**config.mk**
```make
export PLATFORM = asap7
export DESIGN_NAME = seq_pattern_tx_flat
export DESIGN_NICKNAME = d
export VERILOG_FILES = /design/src/rtl/fsm_pkg.sv /design/src/rtl/seq_pattern_tx_if.sv /design/src/rtl/pattern_shift_reg.sv /design/src/rtl/seq_pattern_tx.sv /design/src/flat_wrapper.sv
export SDC_FILE = /design/constraint.sdc
export NUM_CORES = 1
export LEC_CHECK = 0
export ABC_AREA = 1
export BUFFER_PORTS_ARGS = -buffer_cell BUFx2_ASAP7_75t_R
export CORE_MARGIN = 1.2
export CORE_UTILIZATION = 40
export CORNER = TC
export DETAILED_ROUTE_END_ITERATION = 6
export GPL_TIMING_DRIVEN = 0
export PLACE_DENSITY = 0.68
export SLEW_MARGIN = 30
export SYNTH_ARGS = -nofsm -noshare
export SYNTH_HDL_FRONTEND = slang
export SYNTH_SLANG_ARGS = --single-unit
```
**constraint.sdc**
```tcl
# times in ps, capacitances in fF
create_clock -name clk -period 268 [get_ports clk]
set_input_delay 40.2 -clock clk [delete_from_list [all_inputs] [get_ports clk]]
set_output_delay 40.2 -clock clk [all_outputs]
set_load 1 [all_outputs]
```
**src/rtl/fsm_pkg.sv**
```systemverilog
// Shared definitions for the serial-detector FSM blocks and their pattern source.
// Holds the transmitter state type and its default frame constants.
package fsm_pkg;

  typedef enum logic [1:0] {
    IDLE = 2'd0,
    SEND = 2'd1,
    GAP  = 2'd2,
    DONE = 2'd3
  } tx_state_t;

  localparam logic [4:0] TX_PATTERN_DEF = 5'b11011;
  localparam int         TX_GAP_DEF     = 2;

endpackage

```
**src/rtl/seq_pattern_tx_if.sv**
```systemverilog
// Control and serial-output bundle of seq_pattern_tx; master drives requests, slave is the transmitter.
// Bundle only, no latency; transmitter has no backpressure input.
interface seq_pattern_tx_if #(
  parameter int WIDTH = 5,
  parameter int REPW  = 4
);
  logic             start;
  logic [REPW-1:0]  reps;
  logic             pat_load;
  logic [WIDTH-1:0] pat_in;
  logic             out;
  logic             valid;
  logic             frame;
  logic             busy;
  logic             done;

  modport master (
    output start, reps, pat_load, pat_in,
    input  out, valid, frame, busy, done
  );

  modport slave (
    input  start, reps, pat_load, pat_in,
    output out, valid, frame, busy, done
  );
endinterface

```
**src/rtl/pattern_shift_reg.sv**
```systemverilog
// Parallel-load, left-shifting register; the MSB flop is the serial tap and zeros fill from the LSB.
// One-cycle load/shift latency; load wins over shift, no backpressure.
module pattern_shift_reg #(
  parameter int WIDTH = 5
) (
  input  logic             clk,
  input  logic             rst,
  input  logic             load,
  input  logic             shift,
  input  logic [WIDTH-1:0] load_val,
  output logic             msb
);
  logic [WIDTH-1:0] q;

  always_ff @(posedge clk or posedge rst) begin
    if (rst) begin
      q <= '0;
    end else if (load) begin
      q <= load_val;
    end else if (shift) begin
      q <= {q[WIDTH-2:0], 1'b0};
    end
  end

  assign msb = q[WIDTH-1];
endmodule

```
**src/rtl/seq_pattern_tx.sv**
```systemverilog
// Sends `reps` WIDTH-bit frames MSB-first with GAP idle zeros between; first bit one cycle after start.
// All outputs registered; no backpressure, start/pat_load are ignored unless idle.
module seq_pattern_tx #(
  parameter int               WIDTH   = 5,
  parameter logic [WIDTH-1:0] PATTERN = WIDTH'(fsm_pkg::TX_PATTERN_DEF),
  parameter int               GAP     = fsm_pkg::TX_GAP_DEF,
  parameter int               REPW    = 4
) (
  input logic             clk,
  input logic             rst,
  seq_pattern_tx_if.slave bus
);
  import fsm_pkg::*;

  localparam int            BW       = $clog2(WIDTH);
  localparam logic [BW-1:0] BIT_LAST = BW'(WIDTH - 1);
  localparam logic [3:0]    GAP_LAST = (GAP > 0) ? 4'(GAP - 1) : 4'd0;

  localparam tx_state_t ST_IDLE = IDLE;
  localparam tx_state_t ST_SEND = SEND;
  localparam tx_state_t ST_GAP  = fsm_pkg::GAP;
  localparam tx_state_t ST_DONE = DONE;

  tx_state_t        state, state_nxt;
  logic [BW-1:0]    bit_cnt, bit_nxt;
  logic [REPW-1:0]  frm_cnt, frm_nxt;
  logic [3:0]       gap_cnt, gap_nxt;
  logic [WIDTH-1:0] pat_reg, load_val;
  logic             sr_load, sr_shift;

  always_comb begin
    state_nxt = state;
    bit_nxt   = bit_cnt;
    frm_nxt   = frm_cnt;
    gap_nxt   = gap_cnt;
    load_val  = pat_reg;
    sr_load   = 1'b0;
    sr_shift  = 1'b0;
    case (state)
      ST_IDLE: begin
        if (bus.start && bus.reps != '0) begin
          state_nxt = ST_SEND;
          frm_nxt   = bus.reps;
          bit_nxt   = '0;
          sr_load   = 1'b1;
          // A same-cycle pattern load is the frame that goes out.
          if (bus.pat_load) load_val = bus.pat_in;
        end
      end
      ST_SEND: begin
        if (bit_cnt == BIT_LAST) begin
          bit_nxt = '0;
          frm_nxt = (frm_cnt != '0) ? frm_cnt - 1'b1 : frm_cnt;
          if (frm_cnt <= REPW'(1)) begin
            state_nxt = ST_DONE;
            sr_shift  = 1'b1;
          end else if (GAP == 0) begin
            sr_load = 1'b1;
          end else begin
            state_nxt = ST_GAP;
            gap_nxt   = '0;
            sr_shift  = 1'b1;
          end
        end else begin
          bit_nxt  = bit_cnt + 1'b1;
          sr_shift = 1'b1;
        end
      end
      ST_GAP: begin
        // The register has already shifted out to zeros; reload as the gap closes.
        if (gap_cnt == GAP_LAST) begin
          state_nxt = ST_SEND;
          sr_load   = 1'b1;
        end else begin
          gap_nxt = gap_cnt + 1'b1;
        end
      end
      ST_DONE: state_nxt = ST_IDLE;
      default: state_nxt = ST_IDLE;
    endcase
  end

  always_ff @(posedge clk or posedge rst) begin
    if (rst) begin
      state     <= ST_IDLE;
      bit_cnt   <= '0;
      frm_cnt   <= '0;
      gap_cnt   <= '0;
      pat_reg   <= PATTERN;
      bus.valid <= 1'b0;
      bus.frame <= 1'b0;
      bus.busy  <= 1'b0;
      bus.done  <= 1'b0;
    end else begin
      state   <= state_nxt;
      bit_cnt <= bit_nxt;
      frm_cnt <= frm_nxt;
      gap_cnt <= gap_nxt;
      if (state == ST_IDLE && bus.pat_load) pat_reg <= bus.pat_in;
      bus.valid <= (state_nxt == ST_SEND);
      bus.frame <= sr_load;
      bus.busy  <= (state_nxt == ST_SEND) || (state_nxt == ST_GAP);
      bus.done  <= (state_nxt == ST_DONE);
    end
  end

  // `out` is the shift register's MSB flop, so it is zero whenever no frame is in flight.
  pattern_shift_reg #(.WIDTH(WIDTH)) u_shift (
    .clk      (clk),
    .rst      (rst),
    .load     (sr_load),
    .shift    (sr_shift),
    .load_val (load_val),
    .msb      (bus.out)
  );
endmodule

```
**src/flat_wrapper.sv**
```systemverilog
// flat-port wrapper written by rule: the top's interface ports become plain ports
module seq_pattern_tx_flat import fsm_pkg::*;
#(
  parameter int               WIDTH   = 5,
  parameter logic [WIDTH-1:0] PATTERN = WIDTH'(fsm_pkg::TX_PATTERN_DEF),
  parameter int               GAP     = fsm_pkg::TX_GAP_DEF,
  parameter int               REPW    = 4
)
  (clk, rst, bus_start, bus_reps, bus_pat_load, bus_pat_in, bus_out, bus_valid, bus_frame, bus_busy, bus_done);
  seq_pattern_tx_if #(.WIDTH(WIDTH), .REPW(REPW)) bus_i ();
  input logic clk;
  input logic rst;
  input wire logic [$bits(bus_i.start)-1:0] bus_start;
  input wire logic [$bits(bus_i.reps)-1:0] bus_reps;
  input wire logic [$bits(bus_i.pat_load)-1:0] bus_pat_load;
  input wire logic [$bits(bus_i.pat_in)-1:0] bus_pat_in;
  output wire logic [$bits(bus_i.out)-1:0] bus_out;
  output wire logic [$bits(bus_i.valid)-1:0] bus_valid;
  output wire logic [$bits(bus_i.frame)-1:0] bus_frame;
  output wire logic [$bits(bus_i.busy)-1:0] bus_busy;
  output wire logic [$bits(bus_i.done)-1:0] bus_done;
  assign bus_i.start = bus_start;
  assign bus_i.reps = bus_reps;
  assign bus_i.pat_load = bus_pat_load;
  assign bus_i.pat_in = bus_pat_in;
  assign bus_out = bus_i.out;
  assign bus_valid = bus_i.valid;
  assign bus_frame = bus_i.frame;
  assign bus_busy = bus_i.busy;
  assign bus_done = bus_i.done;
  seq_pattern_tx #(.WIDTH(WIDTH), .PATTERN(PATTERN), .GAP(GAP), .REPW(REPW)) u_core (.clk(clk), .rst(rst), .bus(bus_i));
endmodule
```
---- Yosys cells after proc, flatten, opt, wreduce, memory -nomap -nowiden ----
Index checks and enable logic that the tools add are counted.
storage, ports and cells
  word-level logic and storage cells ...... 64
  RAM bits ................................ 0
  input port bits ......................... 13
  ROM bits ................................ 0
  memories kept ........................... 0
  latch bits .............................. 0
  flip-flop bits (word level) ............. 27
cells by class
  shift-type cells ........................ 0
  reduce and logical (&&, ||, !) cells .... 12
  magnitude comparators ................... 1
  add/subtract/negate cells ............... 3
  multiplexer cells ....................... 25
  bitwise gates (word level) .............. 0
  equality and inequality tests ........... 13
  $mul .................................... 0
  div/mod/pow operators ................... 0
operators by type and width
  operator                                                        number
  2-to-1 mux 5 bit                                                5
  2-to-1 mux 4 bit                                                6
  one-hot mux 4 bit (2 select lines)                              2
  == test 2 bit, second input constant                            4
  one-hot mux 2 bit (4 select lines)                              1
  AND reduction 4 bit                                             2
  nonzero test 4 bit                                              2
  2-to-1 mux 2 bit                                                3
  2-to-1 mux 3 bit                                                2
  inequality test 2 x 1 -> 1 bit, second input constant           3
  one-hot mux 3 bit (2 select lines)                              1
  nonzero test 2 bit                                              3
  adder 4 x 1 -> 4 bit, second input constant                     1
  == test 2 x 1 -> 1 bit, second input constant                   2
  == test 4 x 1 -> 1 bit, second input constant                   1
  less-or-equal comparator 4 x 1 -> 1 bit, second input constant  1
  2-to-1 mux 1 bit                                                4
  inequality test 2 bit, second input constant                    2
  subtractor 4 x 1 -> 4 bit, second input constant                1
  adder 3 x 1 -> 3 bit, second input constant                     1
  == test 3 bit, second input constant                            1
  logical AND 1 bit                                               2
  logical NOT 2 bit                                               1
  one-hot mux 1 bit (2 select lines)                              1
  other kinds (2)                                                 2

---- Depth between registers and ports, before layout ----
  depth after elaboration ................. 6
  gate-level depth with buffers ........... 8

---- Cells and area by module ----
A second synthesis with hierarchy kept.
unflattened totals
  cells, all modules ...................... 180
  area total of the unflattened synthesis .. 24.378 sq um
modules (own cells, without submodules)
  module             times used  cells each  area an instance (sq um)  sequential area each (sq um)
  seq_pattern_tx     1           145         19.493                    8.340
  pattern_shift_reg  1           35          4.884                     1.895

---- Worst setup path before layout ----
OpenSTA, ideal clock, no wires.
  path kind ............................... register to register
  start ................................... register u_core.state[1]
  end ..................................... register u_core.frm_cnt[3]
  cell stages (with the launch flop) ...... 7
  setup time .............................. 23.2 ps
  clock period less this slack ............ 249.4 ps
  data required time ...................... 244.8 ps
  data arrival time ....................... 226.2 ps
  setup slack ............................. 18.6 ps
  path through ............................ DFFASRHQNx1 > INVx4 > NOR2x2 > NAND2x1 > OAI21x1 > OR2x6 > OAI21x1
between the ends
  longest elaborated chain between the ends .. 3
  elaborated cells between the ends (all ways) .. 8
  those cells by class .................... eq/ne (4); mux (1); reduce/logical (3)
ends and longest elaborated chain
  item                                                                                   line                  text
  start, declared                                                                        seq_pattern_tx.sv:24  tx_state_t state, state_nxt;
  start signal, assigned                                                                 seq_pattern_tx.sv:95  state <= state_nxt;
  == test 2 x 1 -> 1 bit or logical NOT 2 bit (tied branches)                            seq_pattern_tx.sv:39  case (state)
  inequality test 2 x 1 -> 1 bit (no source line) or nonzero test 2 bit (tied branches)  -
  AND reduction 4 bit (no source line)                                                   -
  end signal, assigned                                                                   seq_pattern_tx.sv:97  frm_cnt <= frm_nxt;
  end, declared                                                                          seq_pattern_tx.sv:26  logic [REPW-1:0] frm_cnt, frm_nxt;
Several ways; a longest one is shown, not always the timed one.
A chain may end at the register's enable or synchronous reset.

---- Worst setup path after layout ----
  start ................................... register u_core.state[0]
  end ..................................... register u_core.frm_cnt[0]
Same word-level chain as after synthesis.

==> results.md <==
* Min Tclk post-route at 257 ps
* Final Setup Violations at 0
* Syn-to-layout area delta at 20.2%
* Final Hold Fails at 0
* Largest net degree at the start of global routing at 28
* Sum Neg Setup Slack at 0 ps
* Htree depth at 1
* Max Freq at between 3000 and 4000 MHz
* Total track usage at roughly 4.8%
* Total number of vias at 1522
* Clock Tree Buf Depth at 2
* Tcrit/Tclk final at ~96%
* Ant diodes at 0
* Placed insts at around 270
* Syn Inst Count at around 170
* Die width at 10.2 um
* Latest clock arrival within the worst-skew pair at 53 ps
* Worst slew pin tran at ~130 ps
* Synth unique cells at 26
* Synth Register Bits at 27
* Cell Area, Synth at about 24 um^2
* Leakage at between 15 and 20 nW
* Slew HR at 60.0%
* Power Total at between 0.0007 and 0.0008 W
* FP Rows at 28
* Drt total wl at 365 um
* Max Cap Viol at 0
* Core ar. at a little under 60 um^2
* Post-route non-filler standard cell count at approximately 280
* DRT iter0 DRCs at 19
* Pins over their slew limit at 0
* Skew final at 5.71 ps
* Status: finished, final reports clean
* Final setup margin at between 10 and 15 ps
* WS Path Type: reg2reg
* Post-synthesis sequential area ratio at 42.0%
* Hold Crit Class: in2async
* CP required at roughly 300 ps
* Nets at 241
* Initial core utilization at 41.8%
* CTS tree: done
* Worst-path fanout max at 5
* PortBufs at 17
* Data arrival time of the critical path at 292 ps
* Root Driver: BUFx2
* Crit path capture type: flop
* Drt drc at 0
* HPWL Detailed at 282 um
* Pwr/cell area at between 20000 and 25000 nW/um^2
* Final core occ at 50.2%
* Share of cells above drive strength 1 at about 28%
* Ys Warns at 1
* Clock sink count at 27
* Routed Antenna Nets at 0
* First-pass GRT wire length at 638 um
* Remaining global-route overflow at 0
* Die height at 10.2 um
* RSZ-0062 raised after global routing: false
* DR WL/cell at between 1 and 1.5 um
* Maximum vdd drop at between 4 and 5 mV
* Vias in the first global route at 1497
* I/O pins at 18
* Placer Congestion at 0.545
* Die Area at 104 um^2
* Syn_area_per_cell at 0.141 um^2
* CTS Buf Count at 3
* CP Launch Type: flop
* Detailed Routing Iterations Pass 1 at 2
* Worst slack, placed at 3.10 ps
* Clk slew on worst S/H paths at 49 ps
* Via density at 5.38
==> cell usage in the layout (no fill, tap or decap) <==
master,instances
DFFASRHQNx1,27
TIEHIx1,27
BUFx2,26
INVx1,24
OAI21x1,24
NAND2x1,19
NOR2x1,14
AOI21x1,13
AND2x2,8
AO21x1,7
NOR2x2,4
XOR2x2,4
OA21x2,4
OR2x2,4
INVx4,3
OR3x1,3
NAND3x1,2
NAND2x2,2
NAND3x2,2
BUFx3,2
AND3x1,1
INVx5,1
OR2x6,1
AO32x1,1
INVx3,1
AND2x4,1
XOR2x1,1
INVx2,1
==> stage by stage <==
| stage | instance area [um^2] | hold slack, ps |
|---|---|---|
| after global routing | 29.3 | 1.97 |
| final | 29.3 | 4.79 |
| after detailed placement | 28.4 | 60.0 |
| after global placement | 28.4 | 60.3 |
| after floorplan | 25.5 | 48.1 |
| after CTS | 29.1 | 2.27 |
==> power breakdown <==
part / leakage (nW) / internal [W] / switching (W)
registers: 4.54 / 0.000192 / 0.0000485
logic: 13.5 / 0.000179 / 0.000244
clock network: 0.307 / 0.0000136 / 0.0000375
total: 18.4 / 0.000384 / 0.000330
==> worst max-delay path: stages, from the launching register on <==
cell,delay (ps)
DFFASRHQNx1,92
NOR2x2,35
NAND2x1,30
OAI21x1,30
OR2x6,36
OAI21x1,13
==> Yosys cell counts <==
library cell / number / share of area, %
OAI21x1: 24 / 11
DFFASRHQNx1: 27 / 42
XOR2x1: 1 / 0.72
NAND2x2: 1 / 0.60
XOR2x2: 4 / 2.6
INVx4: 2 / 0.72
NAND3x2: 2 / 2.4
INVx3: 1 / 0.30
AO32x1: 1 / 0.48
NAND2x1: 20 / 7.2
OR3x1: 3 / 1.1
NAND3x1: 2 / 1.3
TIEHIx1: 1 / 0.18
AO21x1: 7 / 2.5
OA21x2: 4 / 1.7
AND3x1: 1 / 0.36
NOR2x2: 4 / 2.4
OR2x6: 1 / 0.72
NOR2x1: 14 / 5.0
INVx5: 1 / 0.42
BUFx2: 1 / 0.30
AOI21x1: 13 / 6.2
OR2x2: 4 / 1.4
AND2x4: 1 / 0.60
INVx1: 25 / 4.5
AND2x2: 8 / 2.9
==> final timing paths <==
check	endpoint	cells past startpoint	slack, ps	start
max	u_core.frm_cnt[0]	5	11	u_core.state[0]
min	u_core.bus.frame	2	5	rst
max reg2reg	u_core.frm_cnt[0]	5	11	u_core.state[0]
min reg2reg	u_core.gap_cnt[3]	1	57	u_core.gap_cnt[3]
max in group asynchronous	u_core.pat_reg[4]	2	197	rst
min in group clk	u_core.frm_cnt[0]	3	5	bus_reps[0]
==> what timing repair did <==
action                     4_1_cts  5_1_grt
hold endpoints to repair         6        0
setup endpoints to repair        0       13
hold buffers                     5        0
resized for setup                0        1
setup buffers                    0        2
==> final cells by class <==
type / count / area (um^2)
fill: 302 / 29.1
multi-input combinational: 115 / 12.7
sequential: 27 / 10.2
timing repair buffer: 24 / 1.78
tap: 56 / 1.63
inverter: 29 / 1.46
tie: 27 / 1.18
clock buffer: 3 / 0.219
clock inverter: 1 / 0.0875
buffer: 1 / 0.0729
==> cell families (layout without fill, tap and decap cells) <==
kind of cell,Yosys count,count (layout),share of synthesized area (%)
DFF,27,27,42.0
other,1,27,0.179
AOI/OAI and AO/OA,49,49,22.4
xor gates and xnor gates,5,5,3.35
and+or+nand+nor,61,61,25.9
buffers and inverters,30,58,6.22
==> layer usage <==
metal	wire length, um	global-route usage (%)	share of wire, %
M2	151	10.6	41
M6	0	0	0
M4	25	1.43	6.8
M7	0	0	0
M5	15	2.03	4.1
M3	172	9.28	47
Power figures use the tool's default switching activity.
